<file path="src/rtl/anode_scanner_if.sv">
// Digit-scan bus between the display controller and the anode scanner.
// The master drives enable/digit mask; the scanner (slave) returns index, anodes and strobe.
interface anode_scanner_if;
    logic       enable;
    logic [3:0] digit_en;
    logic [1:0] anode_index;
    logic [3:0] anode;
    logic       digit_strobe;

    modport master (
        output enable,
        output digit_en,
        input  anode_index,
        input  anode,
        input  digit_strobe
    );

    modport slave (
        input  enable,
        input  digit_en,
        output anode_index,
        output anode,
        output digit_strobe
    );
endinterface

</file>
<file path="src/rtl/anode_scanner.sv">
// Time-multiplexed anode scanner for a 4-digit seven-segment display.
// Drives each digit for REFRESH_DIV cycles with a BLANK_CYCLES all-off gap between slots.
module anode_scanner #(
    parameter int REFRESH_DIV  = 100_000,
    parameter int BLANK_CYCLES = 1_000,
    parameter int CNT_W        = 17
) (
    input  logic            clk,
    input  logic            rst_n,
    anode_scanner_if.slave  bus
);

    typedef enum logic [1:0] {
        S_IDLE,
        S_DRIVE,
        S_BLANK
    } state_t;

    localparam bit              HAS_BLANK  = (BLANK_CYCLES > 0);
    localparam logic [CNT_W-1:0] DRIVE_LAST = CNT_W'(REFRESH_DIV - 1);
    // Clamped so a zero-length blank never produces a negative constant.
    localparam logic [CNT_W-1:0] BLANK_LAST = CNT_W'(HAS_BLANK ? BLANK_CYCLES - 1 : 0);

    state_t           r_state;
    logic [CNT_W-1:0] r_cnt;
    logic [1:0]       r_index;
    logic             r_strobe;
    logic [3:0]       w_anode;

    always_ff @(posedge clk or negedge rst_n) begin
        if (!rst_n) begin
            r_state  <= S_IDLE;
            r_cnt    <= '0;
            r_index  <= '0;
            r_strobe <= 1'b0;
        end else if (!bus.enable) begin
            r_state  <= S_IDLE;
            r_cnt    <= '0;
            r_index  <= '0;
            r_strobe <= 1'b0;
        end else begin
            case (r_state)
                S_IDLE: begin
                    r_state  <= S_DRIVE;
                    r_cnt    <= '0;
                    r_index  <= '0;
                    r_strobe <= 1'b1;
                end
                S_DRIVE: begin
                    if (r_cnt == DRIVE_LAST) begin
                        // Index advances into the blank gap so the mux settles before drive.
                        r_state  <= HAS_BLANK ? S_BLANK : S_DRIVE;
                        r_cnt    <= '0;
                        r_index  <= r_index + 2'd1;
                        r_strobe <= 1'b1;
                    end else begin
                        r_cnt    <= r_cnt + 1'b1;
                        r_strobe <= 1'b0;
                    end
                end
                S_BLANK: begin
                    r_strobe <= 1'b0;
                    if (r_cnt == BLANK_LAST) begin
                        r_state <= S_DRIVE;
                        r_cnt   <= '0;
                    end else begin
                        r_cnt   <= r_cnt + 1'b1;
                    end
                end
                default: begin
                    r_state  <= S_IDLE;
                    r_cnt    <= '0;
                    r_index  <= '0;
                    r_strobe <= 1'b0;
                end
            endcase
        end
    end

    // Mask is applied combinationally so digit_en changes are visible in the same cycle.
    always_comb begin
        w_anode = '1;
        if (r_state == S_DRIVE && bus.digit_en[r_index])
            w_anode = ~(4'b0001 << r_index);
    end

    assign bus.anode        = w_anode;
    assign bus.anode_index  = r_index;
    assign bus.digit_strobe = r_strobe;

endmodule

</file>
<file path="src/flat_wrapper.sv">
// flat-port wrapper written by rule: the top's interface ports become plain ports
module anode_scanner_flat 
#(
    parameter int REFRESH_DIV  = 100_000,
    parameter int BLANK_CYCLES = 1_000,
    parameter int CNT_W        = 17
)
  (clk, rst_n, bus_enable, bus_digit_en, bus_anode_index, bus_anode, bus_digit_strobe);
  anode_scanner_if bus_i ();
  input  logic clk;
  input  logic rst_n;
  input wire logic [$bits(bus_i.enable)-1:0] bus_enable;
  input wire logic [$bits(bus_i.digit_en)-1:0] bus_digit_en;
  output wire logic [$bits(bus_i.anode_index)-1:0] bus_anode_index;
  output wire logic [$bits(bus_i.anode)-1:0] bus_anode;
  output wire logic [$bits(bus_i.digit_strobe)-1:0] bus_digit_strobe;
  assign bus_i.enable = bus_enable;
  assign bus_i.digit_en = bus_digit_en;
  assign bus_anode_index = bus_i.anode_index;
  assign bus_anode = bus_i.anode;
  assign bus_digit_strobe = bus_i.digit_strobe;
  anode_scanner #(.REFRESH_DIV(REFRESH_DIV), .BLANK_CYCLES(BLANK_CYCLES), .CNT_W(CNT_W)) u_core (.clk(clk), .rst_n(rst_n), .bus(bus_i));
endmodule
</file>
<file path="config.mk">
export PLATFORM = asap7
export DESIGN_NAME = anode_scanner_flat
export DESIGN_NICKNAME = d
export VERILOG_FILES = /design/src/rtl/anode_scanner_if.sv /design/src/rtl/anode_scanner.sv /design/src/flat_wrapper.sv
export SDC_FILE = /design/constraint.sdc
export NUM_CORES = 1
export LEC_CHECK = 0
export ABC_AREA = 0
export BUFFER_PORTS_ARGS = -buffer_cell BUFx2_ASAP7_75t_R
export CAP_MARGIN = 15
export CORE_UTILIZATION = 62
export CORNER = WC
export DETAILED_ROUTE_END_ITERATION = 10
export MAX_ROUTING_LAYER = M5
export PLACE_DENSITY_LB_ADDON = 0.15
export SLEW_MARGIN = 20
export SYNTH_ARGS = -nofsm -noshare
export SYNTH_HDL_FRONTEND = slang
export SYNTH_SLANG_ARGS = --single-unit
export TNS_END_PERCENT = 5
</file>
<file path="constraint.sdc">
# times in ps, capacitances in fF
create_clock -name clk -period 1340 [get_ports clk]
set_input_delay 201 -clock clk [delete_from_list [all_inputs] [get_ports clk]]
set_output_delay 201 -clock clk [all_outputs]
set_load 10 [all_outputs]
</file>
==> results of run 1 <==
-- cells in the mapped netlist --
cell type                number
BUFx2_ASAP7_75t_R             1
OA211x2_ASAP7_75t_R           1
OA22x2_ASAP7_75t_R            1
AND2x2_ASAP7_75t_R            6
AO21x1_ASAP7_75t_R            3
AOI21x1_ASAP7_75t_R           2
AND4x2_ASAP7_75t_R            1
NOR2x1_ASAP7_75t_R            5
AND3x1_ASAP7_75t_R           13
OR4x1_ASAP7_75t_R             5
NAND2x1_ASAP7_75t_R          10
OR5x1_ASAP7_75t_R             2
BUFx3_ASAP7_75t_R             2
DFFASRHQNx1_ASAP7_75t_R      22
OAI21x1_ASAP7_75t_R           3
NAND3x1_ASAP7_75t_R           1
XOR2x2_ASAP7_75t_R            3
OA21x2_ASAP7_75t_R            1
XNOR2x2_ASAP7_75t_R           1
XNOR2x1_ASAP7_75t_R           1
TIEHIx1_ASAP7_75t_R           1
AND5x1_ASAP7_75t_R            2
INVx1_ASAP7_75t_R            13
OR3x1_ASAP7_75t_R             7
OR2x2_ASAP7_75t_R             4
AND2x4_ASAP7_75t_R            1
AND4x1_ASAP7_75t_R            6
-- cell type report --
class                           count  area [µm²]
Sequential cell                    22        8.34
Multi-Input combinational cell     79        7.98
Fill cell                         141        6.47
Tap cell                           38        1.11
Tie cell                           22       0.962
Timing Repair Buffer               13       0.948
Inverter                           13       0.569
Clock buffer                        3       0.219
-- metrics by stage --
step           setup slack, ps  cell area, µm²  instances   util
2_1_floorplan              802            18.1        139      -
3_3_place_gp               785            19.9        187  0.748
3_5_place_dp               781            19.9        187  0.748
4_1_cts                    775            20.1        190  0.757
5_1_grt                    759            20.1        190  0.757
6_report                   776            20.1        190  0.757
-- report_power, final --
group | internal, W | switching [W] | leakage [nW] | total, W
sequential | 0.0000111 | 0.00000122 | 40.9 | 0.0000123
clock | 0.00000182 | 0.00000396 | 2.83 | 0.00000578
combinational | 0.00000313 | 0.00000652 | 152 | 0.00000981
-- layout by cell type, fill, tap and decap left out, types with 2 or more instances in the layout --
cell type,count
OR3x1_ASAP7_75t_R,7
OR2x2_ASAP7_75t_R,4
AND4x1_ASAP7_75t_R,6
NOR2x1_ASAP7_75t_R,5
AND3x1_ASAP7_75t_R,13
XOR2x2_ASAP7_75t_R,3
AND5x1_ASAP7_75t_R,2
OR5x1_ASAP7_75t_R,2
BUFx2_ASAP7_75t_R,16
AOI21x1_ASAP7_75t_R,2
TIEHIx1_ASAP7_75t_R,22
OR4x1_ASAP7_75t_R,5
NAND2x1_ASAP7_75t_R,10
OAI21x1_ASAP7_75t_R,3
INVx1_ASAP7_75t_R,13
DFFASRHQNx1_ASAP7_75t_R,22
AND2x2_ASAP7_75t_R,6
AO21x1_ASAP7_75t_R,3
-- kinds of logic (layout without fill, tap and decap cells) --
family	after synthesis	in the layout	synth area share
compound gates	11	11	0.0705
xor+xnor	5	5	0.0475
buf+inv	16	29	0.0475
flops	22	22	0.486
other cells	1	22	0.00255
simple gates	63	63	0.346
-- per-layer routing --
metal	vias up	part of all wire
M7	-	0
M6	0	0
M5	0	0.011
M4	3	0.080
M3	48	0.51
M2	625	0.40
M1	451	-
-- flip-flops by register name (all words and copies together), names as in the netlist --
register / count
u_core.bus.anode_index: 2
u_core.bus.digit_strobe: 1
u_core.r_state: 2
u_core.r_cnt: 17
-- critical path: stages, from the launching register on --
cell and delay (ps):
DFFASRHQNx1_ASAP7_75t_R 102, INVx1_ASAP7_75t_R 39, NOR2x1_ASAP7_75t_R 45, AND4x1_ASAP7_75t_R 39
INVx1_ASAP7_75t_R 12, BUFx2_ASAP7_75t_R 57
-- path summary, 6_finish.rpt --
| check | startpoint | end | depth (start not counted) |
|---|---|---|---|
| hold / removal | u_core.r_cnt[4]$_DFF_PN0_ | u_core.r_cnt[4]$_DFF_PN0_ | 2 |
| setup reg to reg | u_core.r_cnt[1]$_DFF_PN0_ | u_core.r_cnt[16]$_DFF_PN0_ | 5 |
| max in group asynchronous | rst_n | u_core.r_cnt[11]$_DFF_PN0_ | 1 |
| hold reg to reg | u_core.r_cnt[4]$_DFF_PN0_ | u_core.r_cnt[4]$_DFF_PN0_ | 2 |
| min in group asynchronous | rst_n | u_core.r_cnt[7]$_DFF_PN0_ | 1 |
| setup / recovery | u_core.r_state[1]$_DFFE_PN0P_ | bus_anode[2] | 5 |
==> results summary, run 1 <==
The count of buffers from port buffering came out at 13. The register-to-register setup slack is 846 ps. The number of vias per cell after detailed routing came out at 5.93. For the final routed database, the setup TNS stands at 0 ps. The routed layout has 1,127 vias. The source-to-sink clock delay at the later pin of the worst-skew pair is 68 ps.

Summing every instance area after synthesis gives 17.2 µm². The detail-routed net length per standard cell came out at 1.38 µm. The synthesis-to-finish area growth is 17.1%. The average size of a mapped cell came out at 0.146 µm². The number of core rows came out at 19. The die width came out at around 7.3 µm. The sequential fraction of the synthesis area is 0.486.

The first-pass GRT wire length came out at 454 µm. Setup repair after global routing left no endpoint under its margin. The die area came out at around 53 µm².

The vertical extent of the die came out at between 7 and 8 µm. The clock-pin slew of the registers on the worst-case setup and hold paths is 52 ps. The via count of the first global-routing pass came out at 1,035. The fraction of M4 tracks used by global routing is 0.0179. The maximum number of pins on one net before global-route repair came out at 23. The startpoint type of the worst setup path is a flip-flop. The remaining design rule violation count is 0. TritonCTS built the clock tree. Yosys attributes the largest share of cell area to DFFASRHQNx1_ASAP7_75t_R, AND3x1_ASAP7_75t_R, NAND2x1_ASAP7_75t_R, AND4x1_ASAP7_75t_R, OR3x1_ASAP7_75t_R. The arrival time reported for the critical path endpoint is ~360 ps. The post-cts hold buffer count is 0.

Across every metal layer, demand over resource in global routing totals 0.0879. The hold violation total from the final report came to 0. The category of the most critical setup path is reg2out. The power density normalized to cell area is 1390 nW/µm². The top cell type by total area after synthesis is DFFASRHQNx1_ASAP7_75t_R. Routability-driven placement finished with a final weighted congestion of around 0.54. Setup violations remaining at the end of the flow were counted as 0. 0 antenna diodes ended up in the layout.

The maximum vdd ir drop is 1.10 mV. The M2 global-route usage came out at 0.152. For this run, the post-layout net count is 161. The post-CTS repair timing setup buffer count came out at 0. The worst-case clock buffer depth came out at 2. The M3 track utilization from global routing is 0.142.

The total of cells resized after clock tree synthesis is 0. The share of final-layout standard cells stronger than drive strength 1 came out at 0.230. The synthesized instance count came out at 118. The number of buffers inserted during clock tree synthesis came out at 3. The level count of the clock H-tree came out at 1.

The reported leakage power is 196 nW. Headroom to the max-slew limit came out at 0.427. The number of primary I/O pins came out at 14. The cell chosen for the clock root is BUFx2_ASAP7_75t_R. The run finished with clean final reports.

The total wirelength of the detailed-routed design is around 260 µm. The worst setup path is captured at an output pin. The number of max-cap violations came out at 0.

The DRC marker count from the first detailed-route iteration came out at 27. In this run the worst hold path is classified as reg2reg. In the finished design, the share of the clock period the worst path needs comes to 0.421.

The routed length on M2 came out at 104 µm. The fmax came out at between 1500 and 2000 MHz. The highest fanout seen on the critical path came out at 6. The post-route minimum period is between 500 and 600 ps. The share of the synthesized area in the top cell type came out at 0.486. The detailed-router iteration count before antenna repair is 2.

After legalization and detailed placement, the total HPWL measured roughly 200 µm. The required time of the critical path came out at between 1000 and 1500 ps. The total power came out at 0.0000279 W. The detail route stage leaves a number of antenna-violating nets equal to 0. The effective utilization at floorplan came out at 0.646. The largest clock skew in the final design came out at 7.72 ps. The total number of yosys warnings came out at 1. Summed over all nets, wire length on M3 after detailed routing comes to 133 µm.

The global routing stage identified its most utilized layer as M2. The core region area came out at 26.6 µm². The number of distinct library cell variants in the gate-level netlist after synthesis is 27. The final number of max-transition violations is 0. The number of sinks driven by the clock tree is 22. The routed length on M4 is 21 µm.

The measured slew at the worst slew-check pin is 183 ps. The post-synthesis sequential element count is 22. The overall overflow remaining after global route came out at 0. The worst hold margin is 108 ps.
(Power assumes the default switching activity.)
==> inputs of run 2 (changes only) <==
--- a/config.mk
+++ b/config.mk
@@ -8,7 +8,7 @@
 export ABC_AREA = 0
 export BUFFER_PORTS_ARGS = -buffer_cell BUFx2_ASAP7_75t_R
 export CAP_MARGIN = 15
-export CORE_UTILIZATION = 62
+export CORE_UTILIZATION = 58
 export CORNER = WC
 export DETAILED_ROUTE_END_ITERATION = 10
 export MAX_ROUTING_LAYER = M5
==> constraint.sdc (replaced) <==
# times in ps, capacitances in fF
create_clock -name clk -period 546 [get_ports clk]
set_input_delay 81.9 -clock clk [delete_from_list [all_inputs] [get_ports clk]]
set_output_delay 81.9 -clock clk [all_outputs]
set_load 10 [all_outputs]
==> results summary, run 2 (synthesized netlist as in run 1, its figures left out) <==
The run finished with clean final reports. The internal cell power came out at 0.0000399 W. The detail-routed net length per standard cell is 1.45 µm. The routed length on M2 is 107 µm. In the routed layout, each cell is associated on average with a via count of 6.00.

The portion of total power attributed to sequential cells came out at 0.427. The largest clock skew in the final design came out at 8.51 ps. The post-route minimum period came out at 494 ps. The share of the clock period used by the worst path came out at 0.904. The measured slew at the worst slew-check pin is roughly 180 ps. The routed length on M4 is about 27 µm. Measured against its own limit, the worst slew margin works out to 0.425. The estimated wirelength of the detail-placed design is 215 µm.

The final weighted congestion in routability-driven placement is 0.512. In this run the worst hold path is classified as in2async. The worst setup path is of the reg2reg kind.

The level count of the clock H-tree is 1. The cell chosen for the clock root is BUFx2_ASAP7_75t_R. The total via count in the routed design came out at roughly 1,100. The register bank with the most flops is u_core.r_cnt. The worst setup path is captured at a flip-flop. The global-route total usage across every layer came out at 0.0838. Leaving out fill and tap cells, the most frequent cells in the layout are DFFASRHQNx1_ASAP7_75t_R, TIEHIx1_ASAP7_75t_R, BUFx2_ASAP7_75t_R. The reported leakage power is 197 nW. The number of max-cap violations came out at 0.

The required time of the critical path came out at between 500 and 600 ps. Setup repair after global routing left no endpoint under its margin. The arrival time reported for the critical path endpoint came out at between 500 and 600 ps. TritonCTS built the clock tree. The analysis attributes to net switching a power of around 0.000030 W. The switching part of the total came out at 0.431. Post-CTS repair changed the size of 0 cells. For this design, the CTS-stage hold fixing added 0 buffers. The setup violation total in the final timing report came out at 0. The share of final-layout standard cells stronger than drive strength 1 came out at 0.235. The via count of the first global-routing pass is 1,021.

The number of core rows is 19. The count of buffers from port buffering is 13. Counting the buffers created by CTS gives 3.

The die area came out at ~55 µm². The core region area is 27.7 µm². Timing would allow up to 2030 MHz. The clock-pin slew of the registers on the worst-case setup and hold paths is between 60 and 70 ps. The post-CTS repair timing setup buffer count came out at 0.

The detail route stage leaves a number of antenna-violating nets equal to 0. The remaining design rule violation count came out at 0. The startpoint type of the worst setup path is a flip-flop. Detailed routing placed a total of 138 µm of wire on M3. The die width is 7.44 µm. The source-to-sink clock delay at the later pin of the worst-skew pair is 72 ps. The number of primary I/O pins came out at 14. The total negative slack for setup checks is 0 ps. The DRC marker count from the first detailed-route iteration came out at 36. The detailed-router iteration count before antenna repair came out at 2. Compared with the post-synthesis result, the final layout area differs by 17.6%.

The first-pass GRT wire length is roughly 480 µm. The hold violation total from the final report came out at 0. The total overflow left after global routing is 0. The highest fanout seen on the critical path came out at 7. The worst-case clock buffer depth came out at 2. Counting every sink on the clock net gives 22. The final number of max-transition violations is 0.

The share of total power dissipated in combinational logic is 0.339. In this run the vertical extent of the chip is 7.44 µm. The antenna cell count came out at 0. The power density normalized to cell area is 3490 nW/µm². The final layout contains routed wiring with a total length of approximately 280 µm. The effective utilization at floorplan came out at 0.620.

The relative contribution of the clock network to total power came out at 0.234. The maximum number of pins on one net before global-route repair came out at 23. IR analysis of the VDD net gives a maximum drop of 2.81 mV.

At the end of the flow, the number of nets in the layout was 161. The worst hold margin is 16.9 ps. The flip-flop count of the largest register, all copies and words added came out at 17.
## run 2: path summary, 6_finish.rpt
path,startpoint,cells past startpoint,end,slack (ps)
min in group clk,bus_enable,2,u_core.bus.digit_strobe$_DFF_PN0_,61
worst min-delay path,rst_n,1,u_core.r_cnt[8]$_DFF_PN0_,17
max in group asynchronous,rst_n,1,u_core.r_state[0]$_DFFE_PN0P_,485
worst min register to register,u_core.r_cnt[13]$_DFF_PN0_,2,u_core.r_cnt[13]$_DFF_PN0_,108
worst max register to register,u_core.r_cnt[1]$_DFF_PN0_,5,u_core.r_cnt[16]$_DFF_PN0_,52
worst max-delay path,u_core.r_cnt[1]$_DFF_PN0_,5,u_core.r_cnt[16]$_DFF_PN0_,52
## run 2: per-stage QoR
stage               cell area (µm²)  cells  setup slack [ps]  total power, W   util
floorplan                      18.1    139              75.5       0.0000517      -
global placement               19.9    187              69.1       0.0000547  0.718
detailed placement             19.9    187              59.1       0.0000549  0.718
CTS                            20.2    191              52.3       0.0000708  0.729
global route                   20.2    191              44.6       0.0000734  0.729
finish                         20.2    191              52.2       0.0000704  0.729
## run 2: layer usage
metal,track usage,up-vias,share of wire
M7,-,-,0
M6,-,0,0
M5,0.0140,0,0.014
M4,0.0196,6,0.097
M3,0.122,71,0.50
M2,0.160,617,0.39
M1,-,452,-
## run 2: worst max-delay path, cell delays in order, from the launching register on
cell	delay, ps
DFFASRHQNx1_ASAP7_75t_R	124
OR5x1_ASAP7_75t_R	112
OR4x1_ASAP7_75t_R	88
OR4x1_ASAP7_75t_R	67
XOR2x2_ASAP7_75t_R	53
AND2x4_ASAP7_75t_R	26
## run 2: cell type report
type | count | area [µm²]
sequential | 22 | 8.34
clock inverter | 1 | 0.0729
tie | 22 | 0.962
inverter | 13 | 0.569
fill | 137 | 7.51
tap | 38 | 1.11
clock buffer | 3 | 0.219
multi-input combinational | 79 | 7.98
timing repair buffer | 13 | 0.948
## run 2: power by group through the flow
stage	sequential (W)	clock [W]	combinational [W]
after floorplan	0.0000305	0	0.0000212
after global placement	0.0000307	0	0.0000240
after detailed placement	0.0000309	0	0.0000240
after CTS	0.0000301	0.0000167	0.0000240
after global routing	0.0000304	0.0000179	0.0000251
final	0.0000301	0.0000165	0.0000239
==> inputs of run 3 (changes only) <==
--- a/config.mk
+++ b/config.mk
@@ -6,10 +6,12 @@
 export NUM_CORES = 1
 export LEC_CHECK = 0
 export ABC_AREA = 0
+export ABC_CLOCK_PERIOD_IN_PS = 546
 export BUFFER_PORTS_ARGS = -buffer_cell BUFx2_ASAP7_75t_R
 export CAP_MARGIN = 15
 export CORE_UTILIZATION = 58
 export CORNER = WC
+export CTS_BUF_LIST = BUFx16f_ASAP7_75t_R
 export DETAILED_ROUTE_END_ITERATION = 10
 export MAX_ROUTING_LAYER = M5
 export PLACE_DENSITY_LB_ADDON = 0.15
==> results summary, run 3 (synthesized netlist as in run 1, its figures left out) <==
Summed over all nets, wire length on M3 after detailed routing comes to 142 µm. The total of cells resized after clock tree synthesis is 0. The register bank with the most flops is u_core.r_cnt. The fmax is 2040 MHz. The routed length on M2 came out at 108 µm. Once detail routing completed, the nets flagged for antenna violations numbered 0. The worst-case clock buffer depth is 2. The tool flagged a number of max-cap violations equal to 0. The run finished with clean final reports. The register with the most flip-flops in the layout has 17 of them. In the final timing run, aggregate negative setup slack is 0 ps. The level count of the clock H-tree is 1.

The share of the clock period used by the worst path is 0.897. The largest clock skew in the final design is 2.83 ps. The highest fanout seen on the critical path came out at 7. The post-CTS repair timing setup buffer count is 0. The number of sinks driven by the clock tree is 22.

The source-to-sink clock delay at the later pin of the worst-skew pair is 51 ps. After legalization and detailed placement, the total HPWL measured 215 µm. The final number of max-transition violations is 0.

The final standard cell utilization of the core is 0.756. The total wirelength of the detailed-routed design came out at 282 µm. The die area came out at about 55 µm².

Setup violations remaining at the end of the flow were counted as 0. The hold violation total from the final report is 0. The number of primary I/O pins is 14.

Wire segments on M4 add up to 26 µm in the final route. For the pin with the worst max-slew slack, the measured transition is roughly 180 ps. The register cell area after layout is 8.34 µm². The reported leakage power is 215 nW. After clock tree synthesis, the clock-pin slew on the worst setup and hold paths is ~16 ps. The detail-routed net length per standard cell is 1.48 µm.

The number of core rows is 19. Entering global routing, the biggest net connects 23 pins. The startpoint type of the worst setup path is a flip-flop. Of the cells placed in the final design, the portion with a size suffix greater than 1 is 0.235. The kind of path behind the tightest hold check is in2async.

The first-pass GRT wire length is around 480 µm. The total via count in the routed design is 1,183. The required time of the critical path is 566 ps.

The CTS tree is done. The highest metal layer used by the detailed router is M5. The final weighted congestion in routability-driven placement is 0.512.

The post-route minimum period came out at 490 ps. Counting the buffers created by CTS gives 3. The relative max-transition margin is 0.423.

From synthesis to final layout, the design area changed by 21.9%. The remaining design rule violation count came out at 0. The overall overflow remaining after global route is 0. The effective utilization at floorplan is 0.620. The arrival time reported for the critical path endpoint is between 500 and 600 ps. The count of buffers from port buffering is 13. The post-cts hold buffer count is 0.

The core region area is around 28 µm². From left edge to right edge, the die measures 7.44 µm. The power density normalized to cell area came out at 4710 nW/µm².

The number of vias per cell after detailed routing is 6.19. The worst setup path is captured at a flip-flop. Setup repair after global routing left no endpoint under its margin.

The final layout contains roughly 160 nets. The multi-input logic area came out at 7.98 µm². The maximum vdd ir drop is 4.50 mV. The global-route total usage across every layer is 0.0850.

The library cells used most frequently in the layout, excluding fill and tap cells, are DFFASRHQNx1_ASAP7_75t_R, TIEHIx1_ASAP7_75t_R, INVx1_ASAP7_75t_R, AND3x1_ASAP7_75t_R, BUFx2_ASAP7_75t_R. The antenna cell count came out at 0. The worst setup path is of the reg2reg kind.

The fill cell instance count of the final layout came out at 129. The via count of the first global-routing pass is 1,027. The vertical extent of the die came out at 7.44 µm. The DRC marker count from the first detailed-route iteration came out at 36. The cell chosen for the clock root is BUFx16f_ASAP7_75t_R.

The count of cells along the worst register-to-register path came out at 5. The detailed-router iteration count before antenna repair came out at 2.
[run 3: power breakdown]
part           leakage [nW]  total (W)  internal [W]  switching [W]
Combinational           152  0.0000239    0.00000770      0.0000161
Sequential             40.9  0.0000305     0.0000275     0.00000289
Clock                  22.3  0.0000442     0.0000303      0.0000138
Total                   215  0.0000986     0.0000655      0.0000328
[run 3: per-stage QoR]
step                total power [W]  std cells  hold WS [ps]  instance area [µm²]  setup WS [ps]
floorplan                 0.0000517        139          53.7                 18.1           75.5
global placement          0.0000547        187           107                 19.9           69.1
detailed placement        0.0000549        187           109                 19.9           59.1
CTS                       0.0000990        191          57.1                 20.9           57.6
global route               0.000102        191          57.7                 20.9           49.0
finish                    0.0000986        191          53.3                 20.9           56.4
[run 3: critical path, cell delays in order (launching register included)]
cell	delay, ps
DFFASRHQNx1_ASAP7_75t_R	111
OR5x1_ASAP7_75t_R	113
OR4x1_ASAP7_75t_R	88
OR4x1_ASAP7_75t_R	67
XOR2x2_ASAP7_75t_R	53
AND2x4_ASAP7_75t_R	26
[run 3: cell type report]
class,instances,area share
tie,22,0.0460
clock buffer,3,0.0460
inverter,13,0.0272
sequential,22,0.398
tap,38,0.0529
multi-input combinational,79,0.381
clock inverter,1,0.00348
timing repair buffer,13,0.0453
[run 3: metal layers]
metal,track usage,vias up
M1,-,452
M2,0.160,647
M3,0.125,78
M4,0.0174,6
M5,0.0185,0
M6,-,0
M7,-,-
[run 3: path summary, 6_finish.rpt]
path,endpoint,start,slack [ps]
max,u_core.r_cnt[16]$_DFF_PN0_,u_core.r_cnt[1]$_DFF_PN0_,56
min,u_core.r_cnt[7]$_DFF_PN0_,rst_n,53
max reg2reg,u_core.r_cnt[16]$_DFF_PN0_,u_core.r_cnt[1]$_DFF_PN0_,56
min reg2reg,u_core.r_cnt[4]$_DFF_PN0_,u_core.r_cnt[4]$_DFF_PN0_,112
max in group asynchronous,u_core.r_state[0]$_DFFE_PN0P_,rst_n,459
min in group clk,u_core.bus.digit_strobe$_DFF_PN0_,bus_enable,95
